$ cat config.mk
export PLATFORM = ihp-sg13g2
export DESIGN_NAME = morse_tx
export DESIGN_NICKNAME = d
export VERILOG_FILES = /design/src/rtl/morse_tx.sv
export SDC_FILE = /design/constraint.sdc
export NUM_CORES = 1
export LEC_CHECK = 0
export BUFFER_PORTS_ARGS = -buffer_cell sg13g2_buf_1
export CAP_MARGIN = 20
export CORE_UTILIZATION = 55
export DETAILED_ROUTE_END_ITERATION = 7
export PLACE_DENSITY = 0.77
export REMOVE_ABC_BUFFERS = 1
export SLEW_MARGIN = 10
export SYNTH_ARGS = -nofsm -noshare
export SYNTH_HDL_FRONTEND = slang
export SYNTH_SLANG_ARGS = --single-unit
$ cat constraint.sdc
create_clock -name clk -period 1.7 [get_ports clk]
set_input_delay 0.085 -clock clk [delete_from_list [all_inputs] [get_ports clk]]
set_output_delay 0.085 -clock clk [all_outputs]
set_load 0.005 [all_outputs]
$ cat src/rtl/morse_tx.sv
// Morse code keyer: accepts one letter/word-space code at a time and drives
// ITU-timed key output from a single down-counting unit timer.
module morse_tx #(
  parameter int UNIT_CYCLES = 5000000
) (
  input  logic       clk,
  input  logic       rst_n,
  input  logic [4:0] in,
  input  logic       in_valid,
  output logic       in_ready,
  output logic       key,
  output logic       busy,
  output logic       done,
  output logic       err
);

  localparam int CW = $clog2(7 * UNIT_CYCLES);
  localparam logic [CW-1:0] T1 = CW'(UNIT_CYCLES - 1);
  localparam logic [CW-1:0] T3 = CW'(3 * UNIT_CYCLES - 1);
  localparam logic [CW-1:0] T7 = CW'(7 * UNIT_CYCLES - 1);

  typedef enum logic [2:0] {IDLE, MARK, ESPACE, LGAP, WGAP} state_t;

  state_t          r_state;
  logic [CW-1:0]   r_cnt;
  logic [3:0]      r_pat;
  logic [1:0]      r_rem;
  logic            r_key;
  logic            r_busy;
  logic            r_done;
  logic            r_err;
  logic [2:0]      w_len;
  logic [3:0]      w_pat;

  // Letter ROM: length 1-4, pattern left-aligned (bit 3 = first element, 1 = dash)
  always_comb begin
    {w_len, w_pat} = 7'd0;
    case (in)
      5'd0:  {w_len, w_pat} = {3'd2, 4'b0100};
      5'd1:  {w_len, w_pat} = {3'd4, 4'b1000};
      5'd2:  {w_len, w_pat} = {3'd4, 4'b1010};
      5'd3:  {w_len, w_pat} = {3'd3, 4'b1000};
      5'd4:  {w_len, w_pat} = {3'd1, 4'b0000};
      5'd5:  {w_len, w_pat} = {3'd4, 4'b0010};
      5'd6:  {w_len, w_pat} = {3'd3, 4'b1100};
      5'd7:  {w_len, w_pat} = {3'd4, 4'b0000};
      5'd8:  {w_len, w_pat} = {3'd2, 4'b0000};
      5'd9:  {w_len, w_pat} = {3'd4, 4'b0111};
      5'd10: {w_len, w_pat} = {3'd3, 4'b1010};
      5'd11: {w_len, w_pat} = {3'd4, 4'b0100};
      5'd12: {w_len, w_pat} = {3'd2, 4'b1100};
      5'd13: {w_len, w_pat} = {3'd2, 4'b1000};
      5'd14: {w_len, w_pat} = {3'd3, 4'b1110};
      5'd15: {w_len, w_pat} = {3'd4, 4'b0110};
      5'd16: {w_len, w_pat} = {3'd4, 4'b1101};
      5'd17: {w_len, w_pat} = {3'd3, 4'b0100};
      5'd18: {w_len, w_pat} = {3'd3, 4'b0000};
      5'd19: {w_len, w_pat} = {3'd1, 4'b1000};
      5'd20: {w_len, w_pat} = {3'd3, 4'b0010};
      5'd21: {w_len, w_pat} = {3'd4, 4'b0001};
      5'd22: {w_len, w_pat} = {3'd3, 4'b0110};
      5'd23: {w_len, w_pat} = {3'd4, 4'b1001};
      5'd24: {w_len, w_pat} = {3'd4, 4'b1011};
      5'd25: {w_len, w_pat} = {3'd4, 4'b1100};
      default: {w_len, w_pat} = 7'd0;
    endcase
  end

  // The counter is reloaded on every transition, so key edges track state edges exactly
  always_ff @(posedge clk or negedge rst_n) begin
    if (!rst_n) begin
      r_state <= IDLE;
      r_cnt   <= '0;
      r_pat   <= 4'd0;
      r_rem   <= 2'd0;
      r_key   <= 1'b0;
      r_busy  <= 1'b0;
      r_done  <= 1'b0;
      r_err   <= 1'b0;
    end else begin
      r_done <= 1'b0;
      r_err  <= 1'b0;
      case (r_state)
        IDLE: begin
          if (in_valid) begin
            if (in < 5'd26) begin
              r_state <= MARK;
              r_key   <= 1'b1;
              r_busy  <= 1'b1;
              r_pat   <= w_pat;
              r_rem   <= 2'(w_len - 3'd1);
              r_cnt   <= w_pat[3] ? T3 : T1;
            end else if (in == 5'd26) begin
              r_state <= WGAP;
              r_busy  <= 1'b1;
              r_cnt   <= T7;
            end else begin
              r_err <= 1'b1;
            end
          end
        end
        MARK: begin
          if (r_cnt == '0) begin
            r_key <= 1'b0;
            if (r_rem == 2'd0) begin
              r_state <= LGAP;
              r_cnt   <= T3;
            end else begin
              r_state <= ESPACE;
              r_cnt   <= T1;
              r_pat   <= {r_pat[2:0], 1'b0};
              r_rem   <= r_rem - 2'd1;
            end
          end else begin
            r_cnt <= r_cnt - CW'(1);
          end
        end
        ESPACE: begin
          if (r_cnt == '0) begin
            r_state <= MARK;
            r_key   <= 1'b1;
            r_cnt   <= r_pat[3] ? T3 : T1;
          end else begin
            r_cnt <= r_cnt - CW'(1);
          end
        end
        LGAP, WGAP: begin
          if (r_cnt == '0) begin
            r_state <= IDLE;
            r_busy  <= 1'b0;
            r_done  <= 1'b1;
          end else begin
            r_cnt <= r_cnt - CW'(1);
          end
        end
        default: begin
          r_state <= IDLE;
          r_key   <= 1'b0;
          r_busy  <= 1'b0;
        end
      endcase
    end
  end

  assign in_ready = (r_state == IDLE);
  assign key      = r_key;
  assign busy     = r_busy;
  assign done     = r_done;
  assign err      = r_err;

endmodule

# After elaboration in Yosys (flattened, before gate mapping)
# Memory sizes are Yosys's and may differ from the RTL's.
# Cells that the tools add are included.
# W data, S select, Z words.
dict set report classes {
  add_sub_neg 3
  order_cmp 1
  n_eq_ne 13
  n_mux 43
  bitwise 2
  reduce_logical 12
}
# cell count
set ops {}
lappend ops {{$mux W26} 6}
lappend ops {{$pmux W26 S4} 1}
lappend ops {{$mux W24} 3}
lappend ops {{$logic_not A26 Y1} 1}
lappend ops {{$sub A26 B1 Y26 const B} 1}
lappend ops {{$mux W3} 6}
lappend ops {{$mux W4} 4}
lappend ops {{$reduce_and A5 Y1} 3}
lappend ops {{$mux W1} 14}
lappend ops {{$ne A2 B2 Y1 const B} 6}
lappend ops {{$pmux W3 S4} 1}
lappend ops {{$mux W2} 4}
lappend ops {{$pmux W4 S2} 1}
lappend ops {{$reduce_and A4 Y1} 2}
lappend ops {{$eq A3 B2 Y1 const B} 2}
lappend ops {{$eq A5 B5 Y1 const B} 1}
lappend ops {{$lt A5 B5 Y1 const B} 1}
lappend ops {{$pmux W1 S4} 1}
lappend ops {{$pmux W2 S2} 1}
lappend ops {{$reduce_bool A4 Y1} 1}
lappend ops {{$reduce_or A2 Y1} 2}
lappend ops {{$sub A2 B1 Y2 const B} 2}
lappend ops {{$eq A3 B1 Y1 const B} 1}
lappend ops {{$eq A3 B3 Y1 const B} 1}
lappend ops {{7 further kinds} 8}
dict set report word_totals {
  regBits 39
  rom_bits 224
  input_bits 8
  output_inout_bits 5
  elab_cells 83
  memories 1
}
# memory words width rd rd_ports_with_merged_regs wr line
set mem_list {}
lappend mem_list {{(no name shown)} 32 7 1 0 0 38} ;# case (in)

# Longest topological paths before layout
# Gate-level depths: netlist of the first run.
dict set report depth {
  depth_word 5
  mapped_depth 10
  mapped_depth_nobuf 8
}

# Worst setup path before layout of the first run
# Ideal clock, no wire load.
dict set report synth_timing {
  path_type {register to register}
  start {register r_cnt[0]}
  end {register r_cnt[23]}
  setup_time_ns 0.124
  arrival_ns 1.211
  t_required_ns 1.576
  setup_slack_ns 0.365
  path_stages_with_launch 8
  path_buffers 1
  period_less_slack_ns 1.335
  cell_sequence {dfrbpq_1 -> nor3_2 -> nand4_1 -> nor3_2 -> nand2b_1 -> buf_8 -> a21oi_2 -> or4_1}
}
dict set report synth_via {
  elab_chain_len 3
  elab_cells_between_ends 8
  classes_between {add/sub (1); eq/ne (1); mux (4); reduce/logical (2)}
}
# element line
set synth_rtl {}
lappend synth_rtl {{start, declared} 25} ;# logic [CW-1:0] r_cnt;
lappend synth_rtl {{start signal, assigned} 92} ;# r_cnt <= w_pat[3] ? T3 : T1;
lappend synth_rtl {{start signal, assigned} 115} ;# r_cnt <= r_cnt - CW'(1);
lappend synth_rtl {{start signal, assigned} 122} ;# r_cnt <= r_pat[3] ? T3 : T1;
lappend synth_rtl {{$sub A26 B1 Y26 or $logic_not A26 Y1 (tied branches)} n/a}
lappend synth_rtl {{$mux W26, or another cell as far along} 128} ;# if (r_cnt == '0) begin
lappend synth_rtl {{$pmux W26 S4 or $reduce_and A4 Y1 (tied branches)} n/a}
# Several ways; a longest one is shown, not always the timed one. The select of a mux whose other input is x is not followed.
# A chain may end at the register's enable or synchronous reset.

# Worst setup path in the final report of the first run
dict set report layout_timing {
  start {register r_cnt[14]}
  end {register r_cnt[3]}
}
dict set report layout_via {
  elab_chain_len 3
  elab_cells_between_ends 6
  classes_between {eq/ne (1); mux (3); reduce/logical (2)}
}
# element line
set layout_rtl {}
lappend layout_rtl {{$logic_not A26 Y1 *} {103, 119, 128}}
lappend layout_rtl {{$mux W26, or another cell as far along} 119} ;# if (r_cnt == '0) begin
lappend layout_rtl {{$pmux W26 S4 or $reduce_and A4 Y1 (tied branches)} n/a}
# Mark *: on every way between the ends. The rest lies on a longest branch, timed or not.

==> flow_summary.json, run 1 <==
{
  "outcome": "completed",
  "place_congestion": 0.483,
  "die_h_microns": 131,
  "final_common_cell": "o21ai_1",
  "grt_use_total_pct": 8.58,
  "die_area_sq_mm": 0.0171,
  "most-common-layout-cells": "o21ai_1 (56), buf_1 (53), nor2_1 (39), dfrbpq_1 (39), a21oi_1 (28)",
  "coreArea_sq_mm": 0.00862,
  "min_path_type": "in -> async",
  "hold_buffers": 0,
  "layout.cells.non_filler": 417,
  "critPathRequiredTime_ps": 1800,
  "grt_pass1_wl_mm": 16.8,
  "dpl.hpwl_mm": 8.06,
  "synth_top_area_cell": "dfrbpq_1",
  "power_frac_comb_pct": 16.3,
  "design_power_total_mw": 2.57,
  "synth.ff_latch_count": 39,
  "fin_hold_ws_ps": 48.0,
  "place_inst": 406,
  "cts_tree": "built",
  "vias": 2875,
  "power_density_mw_per_mm2": 477,
  "pin_count": 13,
  "synth-warning-count": 1,
  "power_frac_seq_pct": 67.8,
  "grt_max_degree": 9,
  "intPower_mw": 1.94,
  "clock_path_buffers": 2,
  "fmax_mhz": 644,
  "cts_made_buffers": 9,
  "setup_viol": 0,
  "endpoint_kind": "flip-flop",
  "antenna_left": 0,
  "tightest_slew_ps": 341,
  "critPathMaxFanout": 7,
  "die_w_microns": 131,
  "skew_ps": 6.62,
  "routedWlPerCell_microns": 24.8,
  "tns_ps": 0,
  "yosysSeqAreaShare_pct": 37.9,
  "fillCellCount": 474,
  "cts_root_buf": "buf_4",
  "drc": 0,
  "drt_pass1_iterations": 4,
  "tap_cells": 0,
  "start_util_pct": 58.5,
  "netlist_area_sq_mm": 0.00504,
  "switchingPower_mw": 0.632,
  "synth_top_area_share_pct": 37.9,
  "final-hold-violation-count": 0,
  "slew_headroom_pct": 86.4,
  "area_delta_synth_final_pct": 6.98,
  "synth.avg_cell_area_sq_um": 13.5,
  "wl_mm": 10.3,
  "diodes": 0,
  "final_layout_size_suffix_gt1_share_pct": 5.28,
  "htreeDepth": 3,
  "finalCriticalPeriod_ps": 1550,
  "grt_setup_unrepaired": "false",
  "grt_antenna_before_repair": 0,
  "slew_violations": 0,
  "drv_fanout": 0,
  "cts.sinks": 39,
  "post-route-period-util_pct": 91.4,
  "synth.area.top_cells": "dfrbpq_1 (38%), o21ai_1 (10%), nor2_1 (5.6%)",
  "vias_per_cell": 6.89,
  "fp-row-count": 24,
  "path_cells": "nor4_2 > nand4_1 > buf_2 > nor3_2 > nand2b_1 > buf_1 > nor2_1 > a22oi_1",
  "syn_inst": 372,
  "drt_iter0_markers": 335,
  "cp_slowest_cell": "nor4_2",
  "arrival_ps": 1650,
  "ys_types": 33,
  "irDropWorstVdd_mv": 2.33,
  "swShare_pct": 24.6,
  "slowest_delay_ps": 250,
  "nets": 426,
  "port_buffers": 12,
  "grt.overflow.total": 0,
  "clk_pin_slew_worst_paths_ps": 40,
  "drv_cap": 0,
  "critPathKind": "reg -> reg",
  "worstSkewPairLatency_ps": 240,
  "grt_pass1_vias": 2774,
  "p_leak_nw": 222,
  "p_clk_share_pct": 15.8,
  "critPathLaunchType": "flip-flop"
}
[cell families (layout without fill, tap and decap cells)]
family | after synthesis | in the layout | synth area share [%]
AO/OA/AOI/OAI | 109 | 109 | 21.4
XOR/XNOR | 2 | 2 | 0.576
buffers and inverters | 44 | 89 | 6.37
flip-flops | 39 | 39 | 37.9
multiplexers | 6 | 6 | 2.16
AND/OR/NAND/NOR | 172 | 172 | 31.6
[area by class of cell]
class | count | area [sq um] | area share (%)
clock inverter | 1 | 5.44 | 0.101
timing repair buffer | 54 | 394 | 7.30
sequential | 39 | 1910 | 35.4
clock buffer | 9 | 131 | 2.42
inverter | 25 | 136 | 2.52
multi-input combinational | 289 | 2820 | 52.2
[metal layers]
layer	wire [microns]	up-vias	GRT usage, %
Metal5	0	-	0
Metal4	783	0	0.436
Metal3	4360	139	12.4
Metal2	5200	1297	23.0
Metal1	-	1439	-
[cell usage after synthesis, drive strengths merged]
cell / number
nand2b: 8
or2: 4
nand3: 13
dfrbpq: 39
buf: 19
a21oi: 30
nor2b: 11
nor3: 27
o21ai: 56
or3: 4
a221oi: 8
inv: 25
and2: 13
a21o: 5
or4: 2
nand2: 27
xor2: 1
and4: 2
nand4: 6
a22oi: 10
and3: 2
mux2: 6
nand3b: 3
xnor2: 1
nor4: 10
nor2: 40
[registers in the layout (all words and copies together), names as in the netlist]
register / count
key: 1
r_state: 3
r_pat: 4
r_rem: 2
err: 1
busy: 1
done: 1
r_cnt: 26
[worst max-delay path, delay by kind of cell (launching register included)]
| kind | cells | cell delay, ps |
|---|---|---|
| flops | 1 | 240 |
| simple gates | 5 | 800 |
| compound gates | 1 | 100 |
| buf+inv | 2 | 290 |
[per-stage QoR]
step / util, % / setup WS, ps / cell area [sq um]
floorplan: - / 69.4 / 4860
global placement: 60.8 / 118 / 5240
detailed placement: 60.8 / 92.0 / 5240
CTS: 62.4 / 82.1 / 5380
global route: 62.5 / 43.4 / 5390
finish: 62.5 / 146 / 5390
[worst paths after layout]
| path | start | endpoint | slack [ps] | cells after the start |
|---|---|---|---|---|
| max in group asynchronous | rst_n | r_cnt[10]$_DFFE_PN0P_ | 1090 | 3 |
| worst min register to register | key$_DFFE_PN0P_ | key$_DFFE_PN0P_ | 310 | 2 |
| worst max-delay path | r_cnt[14]$_DFFE_PN0P_ | r_cnt[3]$_DFFE_PN0P_ | 150 | 8 |
| worst min-delay path | rst_n | r_state[2]$_DFFE_PN0P_ | 50 | 1 |
| min in group clk | in_valid | err$_DFF_PN0_ | 60 | 2 |
| worst max register to register | r_cnt[14]$_DFFE_PN0P_ | r_cnt[3]$_DFFE_PN0P_ | 150 | 8 |
[what timing repair did]
action                     CTS  global route
resized for setup            0             1
setup buffers                0             1
setup endpoints to repair    0            27
[power groups by stage]
stage                     Combinational (mW)  Clock [mW]  Sequential (mW)
final                                  0.420       0.407             1.74
after global routing                   0.472       0.454             1.77
after CTS                              0.414       0.421             1.74
after detailed placement               0.410           0             1.75
after global placement                 0.393           0             1.74
after floorplan                        0.305           0             1.70
Power figures use the tool's default switching activity.
==> inputs of run 2 (changes only) <==
--- a/config.mk
+++ b/config.mk
@@ -7,6 +7,7 @@
 export LEC_CHECK = 0
 export BUFFER_PORTS_ARGS = -buffer_cell sg13g2_buf_1
 export CAP_MARGIN = 20
+export CORE_ASPECT_RATIO = 0.6
 export CORE_UTILIZATION = 55
 export DETAILED_ROUTE_END_ITERATION = 7
 export PLACE_DENSITY = 0.77
==> run 2 against run 1 <==
Compared with the run above:
- first-iteration DRC count decreased by 13%
- register-to-register slack got worse by 20 ps
- routed wire length increased by 3.9%
- design area increased by 1.0%
- count of clock-buffer cells in the layout unchanged
- critical path depth unchanged
- global-route usage increased by 0.066 points
- worst hold slack about the same
- sequential share of layout area decreased by 0.35 points
- non-clock buffer count increased by 6
==> flow_summary.json, run 2 (same netlist as run 1, synthesis figures left out) <==
{
  "die_area_sq_mm": 0.0173,
  "power_density_mw_per_mm2": 472,
  "drv_fanout": 0,
  "fin_hold_ws_ps": 48.0,
  "largest_register_ffs": 26,
  "grt_pass1_vias": 2921,
  "critPathMaxFanout": 6,
  "fmax_mhz": 635,
  "tap_cells": 0,
  "critPathRequiredTime_ps": 1790,
  "min_path_type": "in -> async",
  "skew_ps": 7.94,
  "tightest_slew_ps": 355,
  "cts.sinks": 39,
  "grt_use_total_pct": 8.65,
  "diodes": 0,
  "drt_pass1_iterations": 4,
  "coreArea_sq_mm": 0.00883,
  "htreeDepth": 3,
  "arrival_ps": 1670,
  "fp-row-count": 19,
  "port_buffers": 12,
  "p_leak_nw": 230,
  "endpoint_kind": "flip-flop",
  "critPathBufInv": 2,
  "most-common-layout-cells": "o21ai_1 (56), buf_1 (56), nor2_1 (39), dfrbpq_1 (39), a21oi_1 (28)",
  "clk_pin_slew_worst_paths_ps": 40,
  "place_congestion": 0.522,
  "drc": 0,
  "dr_wl_metal3_mm": 5.59,
  "setup_viol": 0,
  "final_layout_size_suffix_gt1_share_pct": 5.91,
  "final_area_sq_mm": 0.00545,
  "critPathLaunchType": "flip-flop",
  "grt_max_degree": 9,
  "cp_slowest_cell": "dfrbpq_1",
  "slowest_delay_ps": 230,
  "grt_pass1_wl_mm": 17.7,
  "cts_made_buffers": 9,
  "worstSkewPairLatency_ps": 230,
  "wl_mm": 10.8,
  "wl_metal4_microns": 481,
  "die_h_microns": 109,
  "metal2Wirelength_mm": 4.60,
  "nets": 432,
  "dpl.hpwl_mm": 8.53,
  "slew_headroom_pct": 85.9,
  "cp_top_family": "simple AND/OR/NAND/NOR gates",
  "area_delta_synth_final_pct": 8.06,
  "vias_per_cell": 6.84,
  "reg_top3": "r_cnt x26, r_pat x4, r_state x3",
  "pin_count": 13,
  "slew_violations": 0,
  "vias": 2892,
  "cts_root_buf": "buf_4",
  "grt_setup_unrepaired": "false",
  "drt_iter0_markers": 292,
  "clock_path_buffers": 2,
  "post-place-ws_ps": 141,
  "outcome": "completed",
  "tns_ps": 0,
  "cts_tree": "built",
  "post-route-period-util_pct": 92.6,
  "max_flop_register": "r_cnt",
  "finalCriticalPeriod_ps": 1570,
  "critPathKind": "reg -> reg",
  "placed_cell_area_sq_mm": 0.00527,
  "path_cells": "nor3_2 > nand4_1 > buf_1 > nor3_2 > nand2b_1 > buf_1 > nor2_1 > a22oi_1",
  "irDropWorstVdd_mv": 4.24,
  "grt.overflow.total": 0,
  "final-hold-violation-count": 0,
  "hold_buffers": 0,
  "grt_antenna_before_repair": 0,
  "antenna_left": 0,
  "layout_setup_ws_ps": 125,
  "drv_cap": 0,
  "routedWlPerCell_microns": 25.4,
  "start_util_pct": 57.1,
  "die_w_microns": 159
}
-- run 2: cell types whose count changed in the layout (fill, tap and decap cells not counted) --
cell | before | now
buf_2 | 1 | 3
buf_1 | 53 | 56
buf_4 | 9 | 10
-- run 2: final cells by class --
class / instances / area (sq um)
Clock inverter: 1 / 5.44
Timing Repair Buffer: 60 / 448
Clock buffer: 9 / 131
Multi-Input combinational cell: 289 / 2820
Fill cell: 498 / 3380
Sequential cell: 39 / 1910
Inverter: 25 / 136
-- run 2: final timing paths --
check	cells after the start	to	from	slack, ps
setup / recovery	8	r_cnt[4]$_DFFE_PN0P_	r_cnt[3]$_DFFE_PN0P_	130
hold / removal	1	r_cnt[16]$_DFFE_PN0P_	rst_n	50
setup reg to reg	8	r_cnt[4]$_DFFE_PN0P_	r_cnt[3]$_DFFE_PN0P_	130
hold reg to reg	2	key$_DFFE_PN0P_	key$_DFFE_PN0P_	310
max in group asynchronous	3	r_cnt[24]$_DFFE_PN0P_	rst_n	1090
min in group clk	2	err$_DFF_PN0_	in_valid	50
-- run 2: layer usage --
| metal | GRT usage [%] | share of wire, % |
|---|---|---|
| Metal5 | 0 | 0.75 |
| Metal4 | 0 | 4.5 |
| Metal3 | 15.8 | 52 |
| Metal2 | 19.1 | 43 |
-- run 2: what timing repair did --
item / CTS / global route
gates resized for setup: 0 / 2
setup buffers: 0 / 4
setup endpoints to repair: 0 / 6
-- run 2: stage by stage --
stage	cells	power [mW]	util [%]
after floorplan	353	2.00	-
after CTS	419	2.56	61.3
final	423	2.57	61.7
after global placement	409	2.14	59.7
after detailed placement	409	2.16	59.7
after global routing	423	2.70	61.7
-- run 2: power by group --
group	internal, mW	switching [mW]	total, mW
Sequential	1.55	0.190	1.74
Clock	0.195	0.200	0.395
Combinational	0.195	0.239	0.433
